<file path="src/rtl/demux_1to2_8b_buf.sv">
// rtl/demux_1to2_8b_buf.sv - buffered 1-to-2 byte demultiplexer with per-path FIFOs

// Single-clock FIFO for one output path of the demultiplexer.
module demux_1to2_8b_buf_fifo #(
    parameter int WIDTH = 8,
    parameter int DEPTH = 2
) (
    input  logic                       clk,
    input  logic                       rst_n,
    input  logic                       push,
    input  logic [WIDTH-1:0]           push_data,
    input  logic                       pop_ready,
    output logic [WIDTH-1:0]           head_data,
    output logic                       head_valid,
    output logic [$clog2(DEPTH):0]     count
);

    localparam int PW = $clog2(DEPTH);
    localparam int CW = PW + 1;

    logic [WIDTH-1:0] mem [DEPTH];
    logic [PW-1:0]    wr_ptr;
    logic [PW-1:0]    rd_ptr;
    logic             pop;

    // A pop needs a non-empty FIFO; ready alone never moves anything.
    always_comb begin
        head_valid = (count != '0);
        pop        = head_valid && pop_ready;
        head_data  = mem[rd_ptr];
    end

    // Storage is cleared on reset so the heads read as zero afterwards.
    always_ff @(posedge clk or negedge rst_n) begin
        if (!rst_n) begin
            for (int i = 0; i < DEPTH; i++) begin
                mem[i] <= '0;
            end
        end else if (push) begin
            mem[wr_ptr] <= push_data;
        end
    end

    // Pointers wrap naturally because DEPTH is a power of two.
    always_ff @(posedge clk or negedge rst_n) begin
        if (!rst_n) begin
            wr_ptr <= '0;
            rd_ptr <= '0;
        end else begin
            if (push) begin
                wr_ptr <= wr_ptr + PW'(1);
            end
            if (pop) begin
                rd_ptr <= rd_ptr + PW'(1);
            end
        end
    end

    // Occupancy: simultaneous push and pop leave the count unchanged.
    always_ff @(posedge clk or negedge rst_n) begin
        if (!rst_n) begin
            count <= '0;
        end else begin
            case ({push, pop})
                2'b10:   count <= count + CW'(1);
                2'b01:   count <= count - CW'(1);
                default: count <= count;
            endcase
        end
    end

endmodule

// Top level: steers each input byte into FIFO A or B by in_sel.
module demux_1to2_8b_buf #(
    parameter int WIDTH = 8,
    parameter int DEPTH = 2
) (
    input  logic                       clk,
    input  logic                       rst_n,
    input  logic [WIDTH-1:0]           in_data,
    input  logic                       in_sel,
    input  logic                       in_valid,
    output logic                       in_ready,
    output logic [WIDTH-1:0]           out_a_data,
    output logic                       out_a_valid,
    input  logic                       out_a_ready,
    output logic [WIDTH-1:0]           out_b_data,
    output logic                       out_b_valid,
    input  logic                       out_b_ready,
    output logic [$clog2(DEPTH):0]     a_count,
    output logic [$clog2(DEPTH):0]     b_count
);

    localparam int CW = $clog2(DEPTH) + 1;
    localparam logic [CW-1:0] FULL = CW'(DEPTH);

    logic push_a;
    logic push_b;

    // Ready depends only on the selected FIFO's registered count, never on
    // the consumers' ready, so a full destination stalls the input.
    always_comb begin
        in_ready = in_sel ? (b_count != FULL) : (a_count != FULL);
        push_a   = in_valid && in_ready && !in_sel;
        push_b   = in_valid && in_ready &&  in_sel;
    end

    demux_1to2_8b_buf_fifo #(.WIDTH(WIDTH), .DEPTH(DEPTH)) u_fifo_a (
        .clk        (clk),
        .rst_n      (rst_n),
        .push       (push_a),
        .push_data  (in_data),
        .pop_ready  (out_a_ready),
        .head_data  (out_a_data),
        .head_valid (out_a_valid),
        .count      (a_count)
    );

    demux_1to2_8b_buf_fifo #(.WIDTH(WIDTH), .DEPTH(DEPTH)) u_fifo_b (
        .clk        (clk),
        .rst_n      (rst_n),
        .push       (push_b),
        .push_data  (in_data),
        .pop_ready  (out_b_ready),
        .head_data  (out_b_data),
        .head_valid (out_b_valid),
        .count      (b_count)
    );

endmodule
</file>
<file path="config.mk">
export PLATFORM = ihp-sg13g2
export DESIGN_NAME = demux_1to2_8b_buf
export DESIGN_NICKNAME = d
export VERILOG_FILES = /design/src/rtl/demux_1to2_8b_buf.sv
export SDC_FILE = /design/constraint.sdc
export NUM_CORES = 1
export LEC_CHECK = 0
export ABC_CLOCK_PERIOD_IN_PS = 3000
export BUFFER_PORTS_ARGS = -buffer_cell sg13g2_buf_2
export CAP_MARGIN = 20
export CORE_MARGIN = 25
export CORE_UTILIZATION = 30
export DETAILED_ROUTE_END_ITERATION = 10
export PLACE_DENSITY = 0.46
export SYNTH_ARGS = -nofsm -noshare
export SYNTH_HDL_FRONTEND = slang
export SYNTH_HIERARCHICAL = 1
export SYNTH_SLANG_ARGS = --single-unit
</file>
<file path="constraint.sdc">
create_clock -name clk -period 3 [get_ports clk]
set_input_delay 0.45 -clock clk [delete_from_list [all_inputs] [get_ports clk]]
set_output_delay 0.45 -clock clk [all_outputs]
set_load 0.03 [all_outputs]
</file>
==> results.toml, run 1 <==
[place]
dp_hpwl_um = 4370
port_buffers = 36
globalplace.congestion = 0.493

[critical_path]
arrival_ps = 1040
crit_path_max_incr_delay_ps = 270
critPathTopFamily = "buffers and inverters"
crit_type = "flip-flop to output port"
crit_chain = "buf_1, mux2_1, buf_2"
cp.required_ps = 2550
startpoint_type = "flip-flop"
path_buf_inv = 2
critPathSlowestCell = "buf_1"
crit_start = "u_fifo_a/rd_ptr$_DFFE_PN0P_"
regToRegStartpoint = "u_fifo_b/count[0]$_DFFE_PN0P_"
cp_max_fo = 8
end_kind = "output port"

[timing]
grt_setup_unrepaired = "no"
hold_ws_ps = 279
max_slew_margin_pct = 87.9
setup_tns_ps = 0
slew_viol_final = 0
drv_fanout = 0
setup_viol = 0
finClkSkew_ps = 5.71
finalHoldViolCount = 0
max_freq_mhz = 671
tightest_slew_ps = 303
min_period_ps = 1490
finalCritPeriodShare_pct = 49.7

[worst_hold_path]
hp-class = "flip-flop to flip-flop"
min_from = "u_fifo_a/rd_ptr$_DFFE_PN0P_"

[routing]
first_pass_iters = 4
ant_nets = 0
vias = 1120
wire_per_inst_um = 33.3
drt_iter0_drc = 40
drt_wl_total_um = 5860
via_per_inst = 6.36
drc_errors = 0

[synth]
synth_nets = 142
syn-cell-area_um2 = 3290
postSynthCellCount = 128
yosysTopAreaCell = "dfrbpq_1"
yosysUniqueCellTypes = 18
avgSynthCellArea_um2 = 25.7
ys_seq_area_share_pct = 59.5
synth_common_cells = "mux2_1 (51), dfrbpq_1 (40)"
synth_flop_cell = "dfrbpq_1"
yosys.area.top_type_share_pct = 59.5
ys_warn_count = 5
synth_most_common_cell = "mux2_1"
ys_ff_latch = 40
synthTopCellsByArea = "dfrbpq_1 (60%), mux2_1 (28%), xnor2_1 (1.8%)"

[die]
start_util_pct = 31.0
coreArea_um2 = 10600
taps = 0
dieArea_um2 = 24000
ios = 37
die_x_um = 155
row_count = 27
die_h_um = 155

[clock_tree]
ctsHoldBuffers = 0
cts-resized-gates = 0
postCtsSetupBuffers = 0
clock_sinks = 40
cts_root_buffer = "buf_4"
cts_made_buffers = 9
clk_latency_ps = 230
clkTransAtPathRegs_ps = 40
cts_tree = "built"
clk_path_buf_depth = 2
cts_max_level = 3

[grt]
grt_pass1_wl_um = 9120
grt_busiest_layer = "Metal2"
use_metal4_pct = 0
grtUsagemetal2_pct = 8.28
grt_pass1_vias = 1298
grtUsagemetal3_pct = 6.46
overflow = 0
grt_max_degree = 9
grt.total_usage_pct = 3.64
antenna_found_initial = 0

[outcome]
status = "finished clean"

[power_and_ir_drop]
p_total_w = 0.00205
peakVddDrop_mv = 2.70
power_leakage_nw = 454
p_per_area_nw_per_um2 = 550

[finish]
diodes = 0
final_util_pct = 35.1
area_growth_pct = 13.4
fin_nets = 192
layout-drive-gt1-share_pct = 27.8

[run]
drv_cap = 0
==> state kept, by name, summed over array words and instances, names as in the netlist <==
register and cells:
u_fifo_a/mem 16, u_fifo_b/wr_ptr 1, u_fifo_a/rd_ptr 1, u_fifo_b/count 2, u_fifo_b/rd_ptr 1, u_fifo_a/wr_ptr 1, u_fifo_a/count 2, u_fifo_b/mem 16
==> logic make-up after synthesis <==
| logic type | Yosys count | synth area share (%) |
|---|---|---|
| multiplexers | 51 | 28.1 |
| flip-flops | 40 | 59.5 |
| AND/OR/NAND/NOR | 21 | 6.34 |
| XOR/XNOR | 6 | 2.64 |
| buffers and inverters | 6 | 2.31 |
| AO/OA/AOI/OAI | 4 | 1.10 |
==> area by class of cell <==
cell class	instances	area [µm²]
clock buffers	9	131
fillers	662	6890
inverters	2	10.9
multi-input cells	82	1260
flip-flops and latches	40	1960
repair buffers	43	377
==> cell usage in the layout, fill, tap and decap left out <==
cell and count:
buf_1 7, mux2_1 51, nand2b_1 4, buf_2 36, nor3_1 2, and3_1 1, nor2b_2 2, nand2_2 2
or2_1 2, xor2_1 2, nand2_1 4, xnor2_1 4, nor2b_1 1, buf_4 9, and4_1 2, dfrbpq_1 40
inv_1 2, and2_1 1, a21oi_1 4
==> stage by stage <==
stage	std cells	area [µm²]	setup WS, ps
finish	176	3740	1510
detailed placement	167	3610	1520
CTS	176	3740	1470
floorplan	128	3290	1810
global placement	167	3610	1510
global route	176	3740	1400
==> metal layers <==
| layer | routed length, µm | part of all wire, % | vias up |
|---|---|---|---|
| Metal1 | - | - | 582 |
| Metal2 | 2810 | 48 | 532 |
| Metal3 | 3030 | 52 | 6 |
| Metal4 | 14 | 0.24 | 0 |
| Metal5 | 0 | 0 | - |
==> path summary, 6_finish.rpt <==
check	to	slack, ps	cells past startpoint
setup / recovery	out_a_data[5]	1510	3
hold / removal	u_fifo_a/rd_ptr$_DFFE_PN0P_	280	1
setup reg to reg	u_fifo_b/mem[12]$_DFFE_PN0P_	1780	4
hold reg to reg	u_fifo_a/rd_ptr$_DFFE_PN0P_	280	1
max in group asynchronous	u_fifo_b/mem[12]$_DFFE_PN0P_	1960	3
min in group asynchronous	u_fifo_b/count[1]$_DFFE_PN0P_	470	1
==> report_power, final <==
group          internal [W]  switching, W
Clock              0.000110      0.000118
Combinational      0.000345      0.000334
Sequential          0.00106     0.0000886
Total               0.00151      0.000540
Note: power is estimated with default switching activity, not from simulation.
==> run 2, diff against run 1 <==
--- a/config.mk
+++ b/config.mk
@@ -5,7 +5,7 @@
 export SDC_FILE = /design/constraint.sdc
 export NUM_CORES = 1
 export LEC_CHECK = 0
-export ABC_CLOCK_PERIOD_IN_PS = 3000
+export ABC_CLOCK_PERIOD_IN_PS = 1560
 export BUFFER_PORTS_ARGS = -buffer_cell sg13g2_buf_2
 export CAP_MARGIN = 20
 export CORE_MARGIN = 25
==> constraint.sdc (replaced) <==
create_clock -name clk -period 1.56 [get_ports clk]
set_input_delay 0.234 -clock clk [delete_from_list [all_inputs] [get_ports clk]]
set_output_delay 0.234 -clock clk [all_outputs]
set_load 0.03 [all_outputs]
==> results.toml, run 2 (same netlist as run 1, synthesis figures left out) <==
[power_and_ir_drop]
power_leakage_nw = 453
p_per_area_nw_per_um2 = 1050
p_total_w = 0.00394
peakVddDrop_mv = 5.56

[grt]
grt.total_usage_pct = 3.58
overflow = 0
grt_pass1_wl_um = 8960
grt_pass1_vias = 1282
antenna_found_initial = 0
grt_max_degree = 9

[routing]
drt_wl_total_um = 5890
metal3_length_um = 2930
drt_iter0_drc = 60
drc_errors = 0
wire_per_inst_um = 33.3
first_pass_iters = 4
wl_metal2_um = 2950
via_per_inst = 6.25
vias = 1106
ant_nets = 0
route.metal4.wl_um = 12

[die]
die_h_um = 155
die_x_um = 155
start_util_pct = 31.0
dieArea_um2 = 24000
ios = 37
taps = 0
row_count = 27
coreArea_um2 = 10600

[finish]
final_common_cell = "mux2_1"
layout-drive-gt1-share_pct = 27.7
reg_top3 = "u_fifo_a/mem (16), u_fifo_b/mem (16)"
fin_nets = 193
area_growth_pct = 13.7
diodes = 0
final_cell_mix = "mux2_1 (51), dfrbpq_1 (40), buf_2 (36), buf_4 (9), buf_1 (8)"

[timing]
max_slew_margin_pct = 87.8
setup_viol = 0
slew_viol_final = 0
drv_fanout = 0
worst_slack_ps = 276
grt_setup_unrepaired = "no"
setup_tns_ps = 0
max_freq_mhz = 779
finClkSkew_ps = 4.27
finalCritPeriodShare_pct = 82.3
min_period_ps = 1280
finalHoldViolCount = 0
tightest_slew_ps = 307

[clock_tree]
cts-resized-gates = 0
clk_path_buf_depth = 2
postCtsSetupBuffers = 0
clkTransAtPathRegs_ps = 40
clk_latency_ps = 220
clock_sinks = 40
cts_max_level = 3
ctsHoldBuffers = 0
cts_root_buffer = "buf_4"
cts_made_buffers = 9
cts_tree = "built"

[critical_path]
end_kind = "output port"
startpoint_type = "flip-flop"
cp.required_ps = 1330
arrival_ps = 1050
crit_type = "flip-flop to output port"
cp_max_fo = 8

[run]
drv_cap = 0

[place]
dp_hpwl_um = 4360
port_buffers = 36
globalplace.congestion = 0.496
pre_cts_slack_ps = 284

[worst_hold_path]
hp-class = "primary input to flip-flop"

[outcome]
status = "finished clean"
==> run 2: cell types whose count changed in the layout (fill, tap and decap cells not counted), sizes merged <==
cell,delta
buf,+1
==> run 2: per-stage QoR <==
stage / cell area [µm²] / cells / utilization (%) / hold WS [ps]
detailed placement: 3610 / 168 / 34.0 / 269
global route: 3740 / 177 / 35.2 / 202
global placement: 3610 / 168 / 34.0 / 268
floorplan: 3290 / 128 / - / 285
finish: 3740 / 177 / 35.2 / 219
CTS: 3740 / 177 / 35.2 / 208
==> run 2: final timing paths <==
path | start | endpoint | slack [ps] | cells after the start
worst max register to register | u_fifo_b/count[0]$_DFFE_PN0P_ | u_fifo_b/mem[12]$_DFFE_PN0P_ | 300 | 4
worst min register to register | u_fifo_b/rd_ptr$_DFFE_PN0P_ | u_fifo_b/rd_ptr$_DFFE_PN0P_ | 280 | 1
worst max-delay path | u_fifo_a/rd_ptr$_DFFE_PN0P_ | out_a_data[6] | 280 | 3
worst min-delay path | out_b_ready | u_fifo_b/rd_ptr$_DFFE_PN0P_ | 220 | 3
min in group asynchronous | rst_n | u_fifo_a/count[0]$_DFFE_PN0P_ | 250 | 1
max in group asynchronous | rst_n | u_fifo_a/mem[1]$_DFFE_PN0P_ | 900 | 3
==> run 2: layer usage <==
layer / global-route usage, % / share of wire, % / up-vias
Metal5: 0 / 0 / -
Metal3: 6.67 / 50 / 4
Metal2: 7.72 / 50 / 518
Metal1: - / - / 584
Metal4: 0 / 0.20 / 0
==> run 2: where the power goes <==
group | internal (W) | switching, W
sequential | 0.00204 | 0.000170
clock | 0.000211 | 0.000214
combinational | 0.000664 | 0.000648
total | 0.00291 | 0.00103
==> run 2: critical path: stages, from the launching register on <==
cell and delay, ps:
dfrbpq_1 200, buf_1 270, mux2_1 240, buf_2 120
==> run 2: layout make-up <==
class | instances | area (µm²)
Inverter | 2 | 10.9
Sequential cell | 40 | 1960
Fill cell | 661 | 6890
Multi-Input combinational cell | 82 | 1260
Timing Repair Buffer | 44 | 385
Clock buffer | 9 | 131
==> run 3, diff against run 2 <==
--- a/config.mk
+++ b/config.mk
@@ -5,13 +5,14 @@
 export SDC_FILE = /design/constraint.sdc
 export NUM_CORES = 1
 export LEC_CHECK = 0
-export ABC_CLOCK_PERIOD_IN_PS = 1560
+export ABC_AREA = 1
+export ABC_CLOCK_PERIOD_IN_PS = 1170
 export BUFFER_PORTS_ARGS = -buffer_cell sg13g2_buf_2
 export CAP_MARGIN = 20
 export CORE_MARGIN = 25
 export CORE_UTILIZATION = 30
 export DETAILED_ROUTE_END_ITERATION = 10
-export PLACE_DENSITY = 0.46
+export PLACE_DENSITY = 0.47
 export SYNTH_ARGS = -nofsm -noshare
 export SYNTH_HDL_FRONTEND = slang
 export SYNTH_HIERARCHICAL = 1
==> constraint.sdc (replaced) <==
create_clock -name clk -period 1.17 [get_ports clk]
set_input_delay 0.1755 -clock clk [delete_from_list [all_inputs] [get_ports clk]]
set_output_delay 0.1755 -clock clk [all_outputs]
set_load 0.03 [all_outputs]
==> results.toml, run 3 <==
[outcome]
status = "finished clean"

[grt]
grt_pass1_wl_um = 9570
grt.total_usage_pct = 3.66
overflow = 0
grt_pass1_vias = 1556
grt_max_degree = 9
antenna_found_initial = 0

[power_and_ir_drop]
power_leakage_nw = 443
p_per_area_nw_per_um2 = 1380
peakVddDrop_mv = 6.76

[clock_tree]
clkTransAtPathRegs_ps = 40
clock_sinks = 40
clk_path_buf_depth = 2
cts_max_level = 3
clk_latency_ps = 230
cts_tree = "built"
cts_root_buffer = "buf_4"
cts_made_buffers = 9

[place]
dp_hpwl_um = 4840
globalplace.congestion = 0.471
port_buffers = 36

[die]
die_x_um = 157
start_util_pct = 31.6
row_count = 27
taps = 0
coreArea_um2 = 10800
die_h_um = 157
ios = 37
dieArea_um2 = 24600

[synth]
synth_nets = 209
ys_ff_latch = 40
syn-cell-area_um2 = 3420
synthTopCellsByArea = "dfrbpq_1 (57%), nand2_1 (9.3%), mux2_1 (8.5%)"
avgSynthCellArea_um2 = 17.5
yosysUniqueCellTypes = 19
ys_seq_area_share_pct = 57.3
synth_flop_cell = "dfrbpq_1"
yosysTopAreaCell = "dfrbpq_1"
postSynthCellCount = 195
synth_most_common_cell = "nand2_1"
ys_warn_count = 5
synth_common_cells = "nand2_1 (44), dfrbpq_1 (40), o21ai_1 (32)"
yosys.area.top_type_share_pct = 57.3

[timing]
tightest_slew_ps = 222
max_slew_margin_pct = 91.2
slew_viol_final = 0
finalHoldViolCount = 0
finalCritPeriodShare_pct = 92.7
grt_setup_unrepaired = "yes"
hold_ws_ps = 146
setup_tns_ps = 0
setup_viol = 0
finClkSkew_ps = 3.62
drv_fanout = 0
min_period_ps = 1080
max_freq_mhz = 922

[finish]
area_growth_pct = 16.7
final_common_cell = "nand2_1"
layout-drive-gt1-share_pct = 27.0
reg_top3 = "u_fifo_a/mem (16), u_fifo_b/mem (16)"
fin_nets = 272
n_fill_cell = 711
diodes = 0
final_cell_mix = "nand2_1 (44), buf_2 (43), dfrbpq_1 (38), o21ai_1 (32), inv_1 (27)"

[critical_path]
regToRegStartpoint = "u_fifo_b/count[1]$_DFFE_PN0P_"
ff2ff_path_depth = 7
crit_chain = "nand3_1, nand3_1, nor2b_1, buf_4, nand2_2, buf_2, o21ai_1"
crit_type = "flip-flop to flip-flop"
critPathSlowestCell = "dfrbpq_1"
crit_top_cell = "nand3_1"
cp_max_fo = 8
end_kind = "flip-flop"
crit_path_max_incr_delay_ps = 210
startpoint_type = "flip-flop"
r2r_slack_ps = 90
r2r-end = "u_fifo_a/mem[6]$_DFFE_PN0P_"
cp.required_ps = 1260
arrival_ps = 1180

[routing]
vias = 1362
wire_per_inst_um = 23.7
drt_wl_total_um = 6060
via_per_inst = 5.32
ant_nets = 0
drt_iter0_drc = 50
drc_errors = 0
first_pass_iters = 4

[worst_hold_path]
min_to = "u_fifo_b/mem[4]$_DFFE_PN0P_"
min_from = "in_data[4]"
hp-class = "primary input to flip-flop"
hold_depth = 3

[run]
drv_cap = 0
[run 3: changes by cell type in the layout (fill, tap and decap cells not counted), moves of 3 or more]
cell / before / now
nand2_1: 4 / 44
buf_4: 9 / 13
nand3_1: 0 / 7
buf_2: 36 / 43
buf_1: 8 / 11
nand2b_1: 4 / 0
mux2_1: 51 / 16
inv_1: 2 / 27
o21ai_1: 0 / 32
[run 3: cell type report]
class                           count  area (µm²)  area share [%]
Inverter                           29         161            4.05
Clock buffer                        9         131            3.27
Multi-Input combinational cell    120        1210            30.3
Sequential cell                    40        1960            49.2
Timing Repair Buffer               58         528            13.2
[run 3: cells by family after synthesis]
| group | share of synthesized area [%] |
|---|---|
| xor gates and xnor gates | 2.55 |
| DFF | 57.3 |
| buffers and inverters | 7.48 |
| AOI/OAI and AO/OA | 9.02 |
| muxes | 8.49 |
| and+or+nand+nor | 15.2 |
[run 3: how the worst max path moves through the flow]
stage	from	cells past startpoint	endpoint
2_1_floorplan	u_fifo_a/count[0]$_DFFE_PN0P_	7	u_fifo_a/mem[10]$_DFFE_PN0P_
3_3_place_gp	in_sel	11	u_fifo_b/count[0]$_DFFE_PN0P_
3_5_place_dp	in_sel	8	u_fifo_b/mem[15]$_DFFE_PN0P_
4_1_cts	u_fifo_a/rd_ptr$_DFFE_PN0P_	3	out_a_data[3]
5_1_grt	u_fifo_b/count[1]$_DFFE_PN0P_	7	u_fifo_a/mem[1]$_DFFE_PN0P_
6_report	u_fifo_b/count[1]$_DFFE_PN0P_	7	u_fifo_a/mem[6]$_DFFE_PN0P_
[run 3: worst max-delay path: cells and delay by family, from the launching register on]
kind | cells | cell delay, ps
AO/OA/AOI/OAI | 1 | 90
buffers and inverters | 2 | 260
flip-flops | 1 | 210
AND/OR/NAND/NOR | 4 | 410
[run 3: what timing repair did]
action,4_1_cts,5_1_grt
resized for setup,1,2
endpoints found under the setup margin,4,20
hold buffers,0,0
setup buffers,0,0
[run 3: where the power goes]
group | switching, W | internal (W)
sequential | 0.000245 | 0.00274
clock | 0.000294 | 0.000282
combinational | 0.00109 | 0.000845
[run 3: stage by stage]
stage / power (W) / instances / utilization (%) / area [µm²] / setup slack [ps]
2_1_floorplan: 0.00432 / 195 / - / 3420 / 24.0
3_3_place_gp: 0.00499 / 247 / 35.6 / 3850 / 69.1
3_5_place_dp: 0.00499 / 247 / 35.6 / 3850 / 22.1
4_1_cts: 0.00558 / 256 / 36.8 / 3990 / 19.2
5_1_grt: 0.00585 / 256 / 36.9 / 3990 / -16.2
6_report: 0.00549 / 256 / 36.9 / 3990 / 85.1
[run 3: per-layer routing]
layer   routed length [µm]  vias to the layer above  global-route usage [%]  share of wire (%)
Metal5                   0                        -                       0                  0
Metal4                  21                        0                       0               0.35
Metal2                3340                      577                    8.98                 55
Metal3                2700                        8                    5.98                 44
Metal1                   -                      777                       -                  -
